===== config.mk =====
export PLATFORM = asap7
export DESIGN_NAME = balance_reader
export DESIGN_NICKNAME = d
export VERILOG_FILES = /design/src/rtl/balance_reader.sv
export SDC_FILE = /design/constraint.sdc
export NUM_CORES = 1
export LEC_CHECK = 0
export ABC_AREA = 1
export BUFFER_PORTS_ARGS = -buffer_cell BUFx2_ASAP7_75t_R
export CAP_MARGIN = 20
export CORE_UTILIZATION = 54
export CORNER = BC
export CTS_BUF_LIST = BUFx8_ASAP7_75t_R BUFx16f_ASAP7_75t_R
export DETAILED_ROUTE_END_ITERATION = 16
export PLACE_DENSITY = 0.9
export SLEW_MARGIN = 5
export SYNTH_ARGS = -nofsm -noshare
export SYNTH_HDL_FRONTEND = slang
export SYNTH_SLANG_ARGS = --single-unit

===== constraint.sdc =====
# times in ps, capacitances in fF
create_clock -name clock -period 248 [get_ports clock]
set_input_delay 49.6 -clock clock [delete_from_list [all_inputs] [get_ports clock]]
set_output_delay 49.6 -clock clock [all_outputs]
set_load 5 [all_outputs]

===== src/rtl/balance_reader.sv =====
// balance_reader: snapshots a packed word of account balances from RAM, streams
// each balance over a valid/ready handshake with a changed-since-last-pass flag,
// and publishes the pass total together with a one-cycle done pulse.
module balance_reader #(
   parameter int NUM_ACCOUNTS = 6,
   parameter int BAL_WIDTH    = 8,
   parameter int SUM_WIDTH    = 11
) (
   input  logic                              clock,
   input  logic                              reset,
   input  logic                              start,
   input  logic [NUM_ACCOUNTS*BAL_WIDTH-1:0] memory_values,
   output logic                              busy,
   output logic                              out_valid,
   input  logic                              out_ready,
   output logic [2:0]                        out_index,
   output logic [BAL_WIDTH-1:0]              out_balance,
   output logic                              out_changed,
   output logic                              out_last,
   output logic [SUM_WIDTH-1:0]              total,
   output logic                              done
);

   localparam int WORD_W = NUM_ACCOUNTS * BAL_WIDTH;
   localparam logic [2:0] LAST_IDX = 3'(NUM_ACCOUNTS - 1);

   typedef enum logic [1:0] {
      S_IDLE,
      S_CAPTURE,
      S_EMIT,
      S_DONE
   } state_t;

   state_t                 r_state;
   state_t                 w_state_next;
   logic [WORD_W-1:0]      r_snap;
   logic [WORD_W-1:0]      r_prev;
   logic [2:0]             r_index;
   logic [SUM_WIDTH-1:0]   r_acc;
   logic [SUM_WIDTH-1:0]   r_total;
   logic [NUM_ACCOUNTS-1:0] w_diff;
   logic [BAL_WIDTH-1:0]   w_cur_bal;
   logic                   w_is_last;
   logic                   w_xfer;

   // Per-account comparison of the current snapshot against the previous pass.
   generate
      for (genvar gi = 0; gi < NUM_ACCOUNTS; gi++) begin : g_diff
         assign w_diff[gi] = r_snap[gi*BAL_WIDTH +: BAL_WIDTH] != r_prev[gi*BAL_WIDTH +: BAL_WIDTH];
      end
   endgenerate

   // Index never exceeds NUM_ACCOUNTS-1, so the slice stays inside the snapshot.
   assign w_cur_bal = r_snap[r_index*BAL_WIDTH +: BAL_WIDTH];
   assign w_is_last = (r_index == LAST_IDX);
   assign w_xfer    = (r_state == S_EMIT) && out_ready;

   // State register.
   always_ff @(posedge clock or posedge reset) begin
      if (reset) begin
         r_state <= S_IDLE;
      end else begin
         r_state <= w_state_next;
      end
   end

   // Next-state logic and state-decoded outputs; data outputs read zero outside EMIT.
   always_comb begin
      w_state_next = r_state;
      busy         = 1'b0;
      out_valid    = 1'b0;
      out_index    = 3'd0;
      out_balance  = '0;
      out_changed  = 1'b0;
      out_last     = 1'b0;
      done         = 1'b0;
      case (r_state)
         S_IDLE: begin
            if (start) begin
               w_state_next = S_CAPTURE;
            end
         end
         S_CAPTURE: begin
            busy         = 1'b1;
            w_state_next = S_EMIT;
         end
         S_EMIT: begin
            busy        = 1'b1;
            out_valid   = 1'b1;
            out_index   = r_index;
            out_balance = w_cur_bal;
            out_changed = w_diff[r_index];
            out_last    = w_is_last;
            if (out_ready && w_is_last) begin
               w_state_next = S_DONE;
            end
         end
         S_DONE: begin
            busy         = 1'b1;
            done         = 1'b1;
            w_state_next = S_IDLE;
         end
         default: begin
            w_state_next = S_IDLE;
         end
      endcase
   end

   // Snapshot capture, index/accumulator stepping, and end-of-pass commit.
   always_ff @(posedge clock or posedge reset) begin
      if (reset) begin
         r_snap  <= '0;
         r_prev  <= '0;
         r_index <= 3'd0;
         r_acc   <= '0;
         r_total <= '0;
      end else begin
         if (r_state == S_CAPTURE) begin
            r_snap  <= memory_values;
            r_index <= 3'd0;
            r_acc   <= '0;
         end
         if (w_xfer) begin
            r_acc <= r_acc + {{(SUM_WIDTH-BAL_WIDTH){1'b0}}, w_cur_bal};
            if (!w_is_last) begin
               r_index <= r_index + 3'd1;
            end
         end
         if (r_state == S_DONE) begin
            r_total <= r_acc;
            r_prev  <= r_snap;
         end
      end
   end

   assign total = r_total;

endmodule


===== asap7_excerpts/config.mk =====
# From asap7/config.mk (excerpt)
# The design's config.mk overrides what is set with ?=.
export DONT_USE_CELLS          = *x1p*_ASAP7* *xp*_ASAP7*
export DONT_USE_CELLS          += SDF* ICG*
export MIN_ROUTING_LAYER       ?= M2
export MIN_CLK_ROUTING_LAYER   ?= M4
export MAX_ROUTING_LAYER       ?= M7

===== asap7_excerpts/tech.lef =====
# From asap7/lef/asap7_tech_1x_201209.lef (excerpt)
LAYER M1
  TYPE ROUTING ;
  DIRECTION VERTICAL ;
  PITCH 0.036 ;
  WIDTH 0.018 ;
END M1
LAYER M2
  TYPE ROUTING ;
  DIRECTION HORIZONTAL ;
  WIDTH 0.018 ;
  PITCH 0.045 0.036 ;
END M2
LAYER M3
  TYPE ROUTING ;
  DIRECTION VERTICAL ;
  PITCH 0.036 ;
  WIDTH 0.018 ;
END M3
LAYER M4
  TYPE ROUTING ;
  DIRECTION HORIZONTAL ;
  PITCH 0.048 ;
  WIDTH 0.024 ;
END M4
LAYER M5
  TYPE ROUTING ;
  DIRECTION VERTICAL ;
  PITCH 0.048 ;
  WIDTH 0.024 ;
END M5
LAYER M6
  TYPE ROUTING ;
  DIRECTION HORIZONTAL ;
  PITCH 0.064 ;
  WIDTH 0.032 ;
END M6
LAYER M7
  TYPE ROUTING ;
  DIRECTION VERTICAL ;
  PITCH 0.064 ;
  WIDTH 0.032 ;
  TYPE ROUTING ;
  DIRECTION VERTICAL ;
END M7
# From asap7/lef/asap7sc7p5t_28_R_1x_220121a.lef (excerpt)
SITE asap7sc7p5t
  CLASS CORE ;
  SIZE 0.054 BY 0.270 ;
END asap7sc7p5t

===== asap7_excerpts/setRC.tcl =====
# From asap7/setRC.tcl (excerpt)
# Resistance in kohm and capacitance in fF, per um of wire. Final timing uses extracted values instead.
set_layer_rc -layer M2 -resistance 4.62311E-02 -capacitance 1.84542E-01
set_layer_rc -layer M3 -resistance 3.63251E-02 -capacitance 1.53955E-01
set_layer_rc -layer M4 -resistance 2.03083E-02 -capacitance 1.89434E-01
set_layer_rc -layer M5 -resistance 1.93005E-02 -capacitance 1.71593E-01
set_layer_rc -layer M6 -resistance 1.18619E-02 -capacitance 1.76146E-01
set_layer_rc -layer M7 -resistance 1.25311E-02 -capacitance 1.47030E-01
set_wire_rc -signal -resistance 3.23151E-02 -capacitance 1.73323E-01
set_wire_rc -clock -resistance 5.13971E-02 -capacitance 1.44549E-01

===== asap7_excerpts/cells.lib =====
/* An excerpt, not the whole library; the values are those that the flow read. It holds, for a
   selection of cell families, the type with the most total area after synthesis of run 1. Some
   cells of the worst setup path after layout of run 1 are included. Some of that path's arcs have
   their delay table, with only the index points near the path's slews and loads. Where several
   tables fit an arc's edges, the slowest sets its delay; tables that set no delay on this path are
   left out. Units and nominal conditions, the same in each file, are given once. Everything else is
   left out. */
/* asap7/lib/NLDM/asap7sc7p5t_AO_RVT_FF_nldm_211120.lib.gz */
library (asap7sc7p5t_AO_RVT_FF_nldm_211120) {
  delay_model : table_lookup;
  capacitive_load_unit (1,ff);
  leakage_power_unit : "1pW";
  time_unit : "1ps";
  voltage_unit : "1V";
  input_threshold_pct_fall : 50;
  input_threshold_pct_rise : 50;
  nom_temperature : 0;
  nom_voltage : 0.77;
  output_threshold_pct_fall : 50;
  output_threshold_pct_rise : 50;
  slew_lower_threshold_pct_fall : 10;
  slew_lower_threshold_pct_rise : 10;
  slew_upper_threshold_pct_fall : 90;
  slew_upper_threshold_pct_rise : 90;
  operating_conditions (PVT_0P77V_0C) {
    process : 1;
    temperature : 0;
    voltage : 0.77;
  }
  lu_table_template (delay_template_7x7_x1) {
    variable_1 : input_net_transition;
    variable_2 : total_output_net_capacitance;
  }
  cell (AO21x1_ASAP7_75t_R) {
    area : 0.08748;
    leakage_power () {
      value : 82.0151;
    }
    pin (Y) {
      direction : output;
      function : "(A1 * A2) + (B)";
    }
    pin (A1) {
      direction : input;
      capacitance : 0.620008;
    }
    pin (A2) {
      direction : input;
      capacitance : 0.634173;
    }
    pin (B) {
      direction : input;
      capacitance : 0.634463;
    }
  }
  cell (AO22x2_ASAP7_75t_R) {
    area : 0.1458;
    pin (Y) {
      direction : output;
      function : "(A1 * A2) + (B1 * B2)";
      timing () {
        related_pin : "A1";
        timing_sense : positive_unate;
        timing_type : combinational;
        when : "(A2 * !B1 * B2)";
        cell_fall (delay_template_7x7_x1) {
          index_1 ("5, 10, 20");
          index_2 ("1.44, 2.88");
          values ( \
            "19.2443, 21.7692", \
            "20.4851, 23.0112", \
            "22.8872, 25.4005" \
          );
        }
      }
    }
    pin (A1) {
      direction : input;
      capacitance : 0.572704;
    }
    pin (A2) {
      direction : input;
      capacitance : 0.622443;
    }
    pin (B1) {
      direction : input;
      capacitance : 0.609381;
    }
    pin (B2) {
      direction : input;
      capacitance : 0.648766;
    }
  }
}
/* asap7/lib/NLDM/asap7sc7p5t_INVBUF_RVT_FF_nldm_220122.lib.gz */
library (asap7sc7p5t_INVBUF_RVT_FF_nldm_211120) {
  lu_table_template (delay_template_7x7_x1) {
    variable_1 : input_net_transition;
    variable_2 : total_output_net_capacitance;
  }
  cell (BUFx6f_ASAP7_75t_R) {
    area : 0.1458;
    pin (Y) {
      direction : output;
      function : "A";
      timing () {
        related_pin : "A";
        timing_sense : positive_unate;
        timing_type : combinational;
        cell_rise (delay_template_7x7_x1) {
          index_1 ("20, 40");
          index_2 ("11.52, 23.04");
          values ( \
            "19.9247, 25.3504", \
            "23.5191, 28.9429" \
          );
        }
      }
    }
    pin (A) {
      direction : input;
      capacitance : 1.33316;
    }
  }
  cell (INVx8_ASAP7_75t_R) {
    area : 0.1458;
    pin (Y) {
      direction : output;
      function : "!A";
      timing () {
        related_pin : "A";
        timing_sense : negative_unate;
        timing_type : combinational;
        cell_fall (delay_template_7x7_x1) {
          index_1 ("10, 20");
          index_2 ("11.52, 23.04");
          values ( \
            "8.15963, 11.6302", \
            "10.2705, 14.617" \
          );
        }
      }
    }
    pin (A) {
      direction : input;
      capacitance : 5.12139;
    }
  }
}
/* asap7/lib/NLDM/asap7sc7p5t_SIMPLE_RVT_FF_nldm_211120.lib.gz */
library (asap7sc7p5t_SIMPLE_RVT_FF_nldm_250407) {
  lu_table_template (delay_template_7x7) {
    variable_1 : input_net_transition;
    variable_2 : total_output_net_capacitance;
  }
  cell (NAND2x2_ASAP7_75t_R) {
    area : 0.1458;
    pin (Y) {
      direction : output;
      function : "(!A) + (!B)";
      timing () {
        related_pin : "A";
        timing_sense : negative_unate;
        timing_type : combinational;
        cell_rise (delay_template_7x7) {
          index_1 ("5, 10");
          index_2 ("1.44, 2.88, 5.76");
          values ( \
            "7.70223, 9.71987, 13.6363", \
            "9.34862, 11.3785, 15.3199" \
          );
        }
      }
    }
    pin (A) {
      direction : input;
      capacitance : 2.09909;
    }
    pin (B) {
      direction : input;
      capacitance : 2.22176;
    }
  }
  cell (NOR2x1_ASAP7_75t_R) {
    area : 0.08748;
    cell_leakage_power : 45.8729;
    leakage_power () {
      value : 45.8729;
    }
    pin (Y) {
      direction : output;
      function : "(!A * !B)";
    }
    pin (A) {
      direction : input;
      capacitance : 1.08944;
    }
    pin (B) {
      direction : input;
      capacitance : 1.10419;
    }
  }
}
/* asap7/lib/NLDM/asap7sc7p5t_SEQ_RVT_FF_nldm_220123.lib */
library (asap7sc7p5t_SEQ_RVT_FF_nldm_220123) {
  lu_table_template (delay_template_7x7) {
    variable_1 : input_net_transition;
    variable_2 : total_output_net_capacitance;
  }
  cell (DFFASRHQNx1_ASAP7_75t_R) {
    area : 0.37908;
    leakage_power () {
      value : 190.671;
    }
    pin (QN) {
      direction : output;
      function : "IQN";
      timing () {
        related_pin : "CLK";
        timing_sense : non_unate;
        timing_type : rising_edge;
        cell_rise (delay_template_7x7) {
          index_1 ("5, 10");
          index_2 ("1.44, 2.88");
          values ( \
            "40.4758, 46.3054", \
            "42.001, 47.8334" \
          );
        }
      }
    }
    pin (CLK) {
      direction : input;
      capacitance : 0.503152;
    }
    pin (D) {
      direction : input;
      capacitance : 0.623429;
    }
    pin (RESETN) {
      direction : input;
      capacitance : 0.802909;
    }
    pin (SETN) {
      direction : input;
      capacitance : 1.16446;
    }
    ff (IQN,IQNN) {
      clear : "!SETN";
      clocked_on : "CLK";
      next_state : "!D";
      preset : "!RESETN";
    }
  }
}

# Use of the excerpt's cells after synthesis of run 1
synth_cell_usage:
  columns: ["cell", "n", "area_um2"]
  rows:
  - ["DFFASRHQNx1", 123, 46.627]
  - ["NOR2x1", 149, 13.035]
  - ["AO21x1", 99, 8.661]
  - ["BUFx6f", 4, 0.583]
  - ["INVx8", 1, 0.146]
  - ["NAND2x2", 1, 0.146]
  - ["types not in the excerpt (33)", 393, 38.447]
  - ["all cells", 770, 107.644]

# Slew, load and delay along the final worst setup path of run 1
# With extracted wires. A load is pins plus wire; the timer also models wire resistance, so a delay can differ from the table's value at that load.
layout_path_start:
  kind: "register to output"
  launch_clk_at_ps: 57.2
layout_arcs:
  columns: ["cell", "pins", "edge_in_out", "input_wire_delay_ps", "in_slew_ps", "output_load_fF", "arc_delay_ps"]
  rows:
  - ["DFFASRHQNx1", "CLK to QN", "rise to rise", 0.0, 9.4, 2.09, 44.4]
  - ["BUFx6f", "A to Y", "rise to rise", 0.1, 22.7, 13.89, 20.9]
  - ["INVx8", "A to Y", "rise to fall", 1.6, 19.1, 13.43, 10.2]
  - ["BUFx12f", "A to Y", "fall to fall", 1.7, 15.5, 9.42, 15.6]
  - ["BUFx6f", "A to Y", "fall to fall", 2.2, 11.7, 4.89, 14.9]
  - ["NAND2x2", "A to Y", "fall to rise", 0.5, 8.1, 2.55, 10.2]
  - ["INVx1", "A to Y", "rise to fall", 0.5, 13.0, 1.08, 7.4]
  - ["AO22x2", "A1 to Y", "fall to fall", 0.1, 8.8, 1.34, 20.0]
  - ["OAI21x1", "A2 to Y", "fall to rise", 0.1, 8.1, 1.93, 11.4]
  - ["AOI21x1", "A2 to Y", "rise to fall", 0.4, 18.4, 1.28, 9.4]
  - ["BUFx3", "A to Y", "fall to fall", 0.2, 13.4, 5.27, 18.3]
layout_capture:
  t_arrival_ps: 247.8
  t_required_ps: 198.4
  path_slack_ps: -49.4

==> results of run 1 <==
## logic make-up (layout without fill, tap and decap cells)
logic type,count (synthesis),after routing
AND/OR/NAND/NOR,246,246
AO/OA/AOI/OAI,228,228
buffers and inverters,134,358
flip-flops,123,123
XOR/XNOR,37,37
adder cells (fa/ha/maj),1,1
other,1,123
## power breakdown
part / leakage [nW] / internal (mW) / switching, mW
sequential: 13.9 / 1.20 / 0.356
clock: 6.25 / 0.646 / 0.400
combinational: 58.4 / 1.99 / 1.99
## final timing paths
check	start	end	slack, ps	cells after the start
min in group asynchronous	reset	r_snap[35]	13	3
worst max register to register	r_index[0]	r_acc[8]	-44	15
max in group asynchronous	reset	r_prev[4]	152	4
worst min register to register	total[10]	total[10]	50	2
worst max-delay path	r_index[0]	out_changed	-49	10
worst min-delay path	memory_values[44]	r_snap[44]	2	2
## stage by stage
step	setup slack, ps	util	TNS, ps
floorplan	-28.43	-	-75.59
global placement	-15.90	0.6574	-61.46
detailed placement	-22.65	0.6574	-101.2
CTS	-43.16	0.7280	-517.2
global route	-53.96	0.7396	-762.2
finish	-49.44	0.7396	-664.3
## routing by layer
| metal | GRT usage | vias to the layer above |
|---|---|---|
| M7 | 0 | - |
| M6 | 0 | 0 |
| M5 | 0.04436 | 0 |
| M4 | 0.02685 | 112 |
| M3 | 0.2604 | 826 |
| M2 | 0.2564 | 4625 |
| M1 | - | 3033 |
## flip-flops by register name (all words and copies together), names as in the netlist
name and cells:
r_state 2, r_snap 48, r_acc 11, r_prev 48, total 11, r_index 3
## cells in the final DEF (no fill, tap or decap), drive strengths merged, types with 6 or more instances in the layout
master	netlist	routed
AND2	10	10
XOR2	30	30
NAND2	49	49
AO21	99	99
TIEHI	1	123
NOR2	152	152
OR4	8	8
XNOR2	7	7
AND3	12	12
OAI22	8	8
AO22	7	7
OA21	23	23
AO32	6	6
BUF	39	249
DFFASRHQN	123	123
OAI21	34	34
NAND3	6	6
AOI21	47	47
INV	95	108
## what timing repair did
| action | in CTS | in global routing |
|---|---|---|
| setup endpoints to repair | 21 | 22 |
| hold endpoints to repair | 0 | 1 |
| gates resized for setup | 66 | 21 |
| setup buffers | 51 | 15 |
| hold buffers | 0 | 1 |
| pin swaps | 31 | 22 |
## critical path, cell delays in order, from the launching register on
cell and delay [ps]:
DFFASRHQNx1 44, BUFx6f 21, INVx8 10, BUFx12f 16, BUFx6f 15, NAND2x2 10
INVx1 7, AO22x2 20, OAI21x1 11, AOI21x1 9, BUFx3 18
## area by class of cell
class	count	area [um2]
clock buffers	17	5.307
clock inverters	14	1.400
fillers	739	50.34
inverters	95	4.651
multi-input cells	512	54.33
flip-flops and latches	123	46.63
well taps	102	2.974
tie cells	123	5.380
repair buffers	232	22.32
==> impl_metrics.toml, run 1 <==
[clocking]
cts-buffers-inserted = 17
clk_latency_ps = 59
ctsLongestPathBuffers = 2
cts_tree = "done"
clock_sinks = 123
clock-root-buffer = "BUFx8"
clk_pin_slew_worst_paths_ps = 11
htreeDepth = 4

[routing]
via_per_inst = 7.057
top_layer_used = "M5"
final_antenna_net_count = 0
detail_route.wl_per_cell_um = 2.296
drt_iter0_markers = 279
routed_wl_um = 2796
dr.pass1.iters = 4
drt-m2-wl_um = 830
wl_m4_um = 336
num_vias = 8596
drc = 0
dr_wl_m3_um = 1491

[yosys]
synth_comb_area_leader = "compound AO/OA/AOI/OAI gates"
synth_xor_area_frac = 0.05540
post-synth-top-count-cell = "NOR2x1"
synthSimpleGateAreaFrac = 0.2125
ys_seq_area_frac = 0.4332
ys.flop_type = "DFFASRHQNx1"
ys_top_cells_by_count = "NOR2x1, DFFASRHQNx1, AO21x1"
synth_fa_ha_area_frac = 0.001896
synth.avg_cell_area_um2 = 0.1398
ys_warn_count = 1
synth.cell_area_um2 = 107.6
yosysTopAreaCell = "DFFASRHQNx1"
synth_area_leaders = "DFFASRHQNx1, NOR2x1, AO21x1, AOI21x1, XOR2x2"
synth_cell_types = 39
ys_seq_elements = 123
synth_top_cell_area_share = 0.4332
synth_cells = 770
synthArstFlopShare = 1.000
synth_compound_area_frac = 0.2216

[sta]
slew_viol_final = 0
whs_ps = 2.141
slew_headroom = 0.7230
worst_slack_ps = -49.44
finalCritPeriodShare = 1.199
worst_pin_slew_ps = 88.65
finalHoldViolCount = 0
setup_viol = 20
period_minus_slack_ps = 297.4
fin_skew_ps = 4.838
fmax_mhz = 3362
rsz0062_at_grt = "yes"

[finish]
antennaDiodeCount = 0
synthToLayoutAreaGrowth_pct = 32.83
fin_nets = 1157
layout-drive-gt1-share = 0.3369
finalInstanceArea_um2 = 143.0
fin_cells = 1218

[floorplan]
start_util = 0.5568
dieArea_um2 = 259.8
io_pins = 79
core_um2 = 193.3
num_rows = 51
die_x_um = 16.12
die_h_um = 16.12

[critical_path]
cp-start-kind = "flip-flop"
required_ps = 198
criticalPathCategory = "flip-flop to output port"
crit_fanout = 8
arrival_ps = 248
crit_path_end_kind = "output port"

[global_route]
grt_max_degree = 56
first_global_vias = 7857
grt_pass1_wl_um = 3992
gr-total-overflow = 0
grt_usage = 0.1207

[placement]
numPortBuffers = 78
place_hpwl_um = 1683
gp_congestion = 0.6079
place_area_um2 = 127.1
placed_cells_incl_taps = 1120

[pwr]
finalPower_mw = 6.579
p_leak_nw = 78.49
power_density_mw_per_mm2 = 46010
vdd_drop_max_v = 0.01306

[run]
cap_violations = 0

[outcome]
status = "finished with violations"
violations = "setup timing"

[worst_hold_path]
hp-class = "primary input to flip-flop"
(Power assumes the default switching activity.)
==> run 2, diff against run 1 <==
- CORE_UTILIZATION: 54 -> 35
- PLACE_DENSITY: 0.9 -> 0.68
==> run 2 against run 1 <==
  * Sequential power hardly changed
  * Sequential share of layout area shrank 0.43 points
  * Largest power group unchanged
  * Total power fell by 1.6%
  * Die area is 47% higher
  * Clock power hardly changed
  * Via count down 8.3%
  * Wire length fell by 15%
  * The flow still finishes with violations (setup timing)
  * Critical path depth unchanged
==> impl_metrics.toml, run 2 (synthesized netlist as in run 1, its figures left out) <==
[sta]
worst_slack_ps = -48.19
fin_skew_ps = 6.934
rsz0062_at_grt = "yes"
slew_headroom = 0.6954
finalHoldViolCount = 0
finalCritPeriodShare = 1.194
tns_ps = -612.7
whs_ps = 1.942
setup_viol = 18
fmax_mhz = 3376
slew_viol_final = 0
worst_pin_slew_ps = 97.48
period_minus_slack_ps = 296.2

[finish]
layout-drive-gt1-share = 0.3477
fin_nets = 1173
antennaDiodeCount = 0
reg.largest.list = "r_prev x48, r_snap x48"
finalInstanceArea_um2 = 144.9
layout_commonest_cell = "NOR2x1"
final_cell_mix = "NOR2x1, BUFx3, DFFASRHQNx1, TIEHIx1, AO21x1"
synthToLayoutAreaGrowth_pct = 34.62
fin_cells = 1261

[pwr]
p_leak_nw = 79.29
power_density_mw_per_mm2 = 44690
vdd_drop_max_v = 0.01520

[clocking]
clk_pin_slew_worst_paths_ps = 11
cts-buffers-inserted = 17
htreeDepth = 4
ctsLongestPathBuffers = 2
clk_latency_ps = 61
clock-root-buffer = "BUFx8"
clock_sinks = 123
cts_tree = "done"

[critical_path]
arrival_ps = 247
crit_path_end_kind = "output port"
cp-start-kind = "flip-flop"
criticalPathCategory = "flip-flop to output port"
crit_fanout = 7
required_ps = 198
r2r_setup_slack_ps = -38

[floorplan]
die_h_um = 19.54
core_um2 = 302.3
io_pins = 79
num_rows = 64
die_x_um = 19.54
start_util = 0.3560
dieArea_um2 = 381.7

[outcome]
status = "finished with violations"
violations = "setup timing"

[routing]
dr.pass1.iters = 4
final_antenna_net_count = 0
drt-m2-wl_um = 959
via_per_inst = 6.251
dr_wl_m3_um = 1182
drc = 0
drt_iter0_markers = 203
detail_route.wl_per_cell_um = 1.886
routed_wl_um = 2378
wl_m4_um = 179
num_vias = 7883

[placement]
place_hpwl_um = 1787
numPortBuffers = 78
gp_congestion = 0.5847
place_ws_ps = -25.72
place_area_um2 = 128.6
placed_cells_incl_taps = 1156

[global_route]
grt_max_degree = 43
grt_pass1_wl_um = 3763
gr-total-overflow = 0
first_global_vias = 7354
grt_usage = 0.07750

[worst_hold_path]
hp-class = "primary input to flip-flop"

[run]
cap_violations = 0
## run 2: path summary, 6_finish.rpt
kind                                         from              to  cells after the start
worst max-delay path                   r_index[0]  out_balance[1]                     10
worst min-delay path            memory_values[42]      r_snap[42]                      2
worst max register to register         r_index[0]        r_acc[9]                     18
worst min register to register           total[9]        total[9]                      2
max in group asynchronous                   reset       r_snap[1]                      3
min in group asynchronous                   reset      r_prev[31]                      2
## run 2: what timing repair did
| item | CTS | global route |
|---|---|---|
| setup endpoints to repair | 22 | 23 |
| pin swaps | 23 | 11 |
| hold endpoints to repair | 0 | 12 |
| gates resized for setup | 62 | 26 |
| setup buffers | 28 | 33 |
| hold buffers | 0 | 12 |
## run 2: stage by stage
step | utilization | total power, mW
after floorplan | - | 4.186
after global placement | 0.4252 | 4.883
after detailed placement | 0.4252 | 4.905
after CTS | 0.4632 | 6.270
after global routing | 0.4793 | 6.694
final | 0.4793 | 6.477
## run 2: layout make-up
cell class | instances | area (um2)
tie cells | 123 | 5.380
fillers | 1491 | 157.4
multi-input cells | 512 | 54.66
inverters | 95 | 4.636
well taps | 128 | 3.732
repair buffers | 248 | 23.23
flip-flops and latches | 123 | 46.63
clock inverters | 14 | 1.166
clock buffers | 18 | 5.482
## run 2: routing by layer
| layer | global-route usage | part of all wire |
|---|---|---|
| M3 | 0.1548 | 0.50 |
| M7 | 0 | 0 |
| M2 | 0.1810 | 0.40 |
| M4 | 0.02331 | 0.075 |
| M5 | 0.01913 | 0.024 |
| M6 | 0 | 0 |
## run 2: report_power, final
part / internal [mW] / switching [mW]
sequential: 1.20 / 0.339
clock: 0.665 / 0.398
combinational: 2.00 / 1.88
## run 2: critical path, cell delays in order (launching register included)
cell,delay (ps)
DFFASRHQNx1,45
BUFx3,20
INVx4,9
BUFx6f,17
NAND2x1,9
AND3x2,23
INVx1,7
NAND2x1,12
BUFx3,16
AND2x4,13
BUFx6f,13
==> run 3, diff against run 2 <==
- PLACE_DENSITY: 0.68 -> unset
==> run 3 against run 2 <==
  * Register-to-register slack worse by 3 ps
  * Total power increased by 0.81%
  * The run still ends with setup timing unresolved
  * Worst setup slack worse by 4.5 ps
  * Non-clock buffer count is 33 higher
  * Wire length rose by 0.76%
  * Critical path type unchanged
  * Combinational power up 1%
  * Core utilization increased by 0.88 points
==> impl_metrics.toml, run 3 (synthesized netlist as in run 1, its figures left out) <==
[floorplan]
io_pins = 79
num_rows = 64
die_h_um = 19.54
dieArea_um2 = 381.7
start_util = 0.3560
core_um2 = 302.3
die_x_um = 19.54

[sta]
finalHoldViolCount = 0
finalCritPeriodShare = 1.213
worst_slack_ps = -52.71
period_minus_slack_ps = 300.7
tns_ps = -661.4
fin_skew_ps = 8.319
worst_pin_slew_ps = 86.51
rsz0062_at_grt = "yes"
setup_viol = 19
fmax_mhz = 3325
slew_headroom = 0.7297
slew_viol_final = 0

[critical_path]
reg2regPathDepth = 17
criticalPathCategory = "flip-flop to output port"
arrival_ps = 251
required_ps = 198
crit_path_end_kind = "output port"
crit_fanout = 3
cp-start-kind = "flip-flop"

[finish]
layout-drive-gt1-share = 0.3679
fin_nets = 1206
antennaDiodeCount = 0
synthToLayoutAreaGrowth_pct = 37.10
final_util = 0.4881
final_cell_mix = "NOR2x1, BUFx3, DFFASRHQNx1, TIEHIx1, BUFx2"
finalInstanceArea_um2 = 147.6
layout_commonest_cell = "NOR2x1"
reg.largest.list = "r_prev x48, r_snap x48"

[pwr]
finalPower_mw = 6.529
p_comb_frac = 0.600
pwr-share-seq = 0.234
power_frac_clock = 0.165
vdd_drop_max_v = 0.01315
power_density_mw_per_mm2 = 44240
p_leak_nw = 80.47
p_int_mw = 3.881
swShare = 0.4055
power.switching_mw = 2.648

[global_route]
grt_usage = 0.07897
gr-total-overflow = 0
grt_max_degree = 36
first_global_vias = 7319
grt_pass1_wl_um = 3792

[run]
cap_violations = 0

[routing]
top_layer_used = "M5"
drt_iter0_markers = 207
num_vias = 8031
detail_route.wl_per_cell_um = 1.852
wl_m4_um = 166
via_per_inst = 6.206
dr.pass1.iters = 4
drc = 0
drt-m2-wl_um = 999
routed_wl_um = 2396
dr_wl_m3_um = 1169
final_antenna_net_count = 0

[clocking]
clk_pin_slew_worst_paths_ps = 12
htreeDepth = 4
ctsLongestPathBuffers = 2
clock-root-buffer = "BUFx8"
cts-buffers-inserted = 17
clock_sinks = 123
clk_latency_ps = 64
cts_tree = "done"

[placement]
place_hpwl_um = 1778
place_area_um2 = 127.8
gp_congestion = 0.5683
numPortBuffers = 78

[outcome]
violations = "setup timing"
status = "finished with violations"

[worst_hold_path]
hold_depth = 2
hp-class = "primary input to flip-flop"
## run 3: worst max-delay path: stages (launching register included)
cell and delay [ps]:
DFFASRHQNx1 47, BUFx6f 18, XOR2x2 18, OR4x1 24, OR2x2 17, AO22x2 20
OAI21x1 12, AOI21x1 11, BUFx3 18
## run 3: per-layer routing
metal,GRT usage,vias to the layer above
M7,0,-
M6,0,0
M5,0.01998,0
M4,0.02310,58
M3,0.1530,323
M2,0.1904,4516
M1,-,3134
## run 3: worst paths after layout
path                                   start           to  slack [ps]
max                                r_snap[8]  out_changed         -53
min                        memory_values[33]   r_snap[33]           2
max reg2reg                       r_index[0]     r_acc[8]         -41
min reg2reg                        total[10]    total[10]          49
max in group asynchronous              reset    r_prev[1]         171
min in group asynchronous              reset   r_prev[37]           3
## run 3: power by group through the flow
stage | registers [mW] | clock network [mW] | logic (mW)
after floorplan | 1.54 | 0 | 2.64
after global placement | 1.57 | 0 | 3.29
after detailed placement | 1.57 | 0 | 3.31
after CTS | 1.53 | 1.09 | 3.74
after global routing | 1.55 | 1.12 | 4.08
final | 1.53 | 1.08 | 3.92
## run 3: cell type report
cell class,instances,area [um2]
clock buffers,17,5.307
clock inverters,15,1.793
fillers,1558,154.8
inverters,95,4.607
multi-input cells,512,54.70
flip-flops and latches,123,46.63
well taps,128,3.732
tie cells,123,5.380
repair buffers,281,25.43
## run 3: stage by stage
step	cells	hold slack (ps)	worst slack, ps
detailed placement	1152	49.64	-20.35
floorplan	892	46.59	-28.43
finish	1294	1.526	-52.71
CTS	1247	0.08711	-51.70
global placement	1152	49.51	-18.78
global route	1294	0.1369	-57.71
## run 3: timing repair
item                                    in CTS  in global routing
hold buffers                                22                 25
endpoints found under the hold margin       22                 25
endpoints found under the setup margin      23                 23
pin swaps                                   28                 32
resized for setup                           65                 27
setup buffers                               41                 24
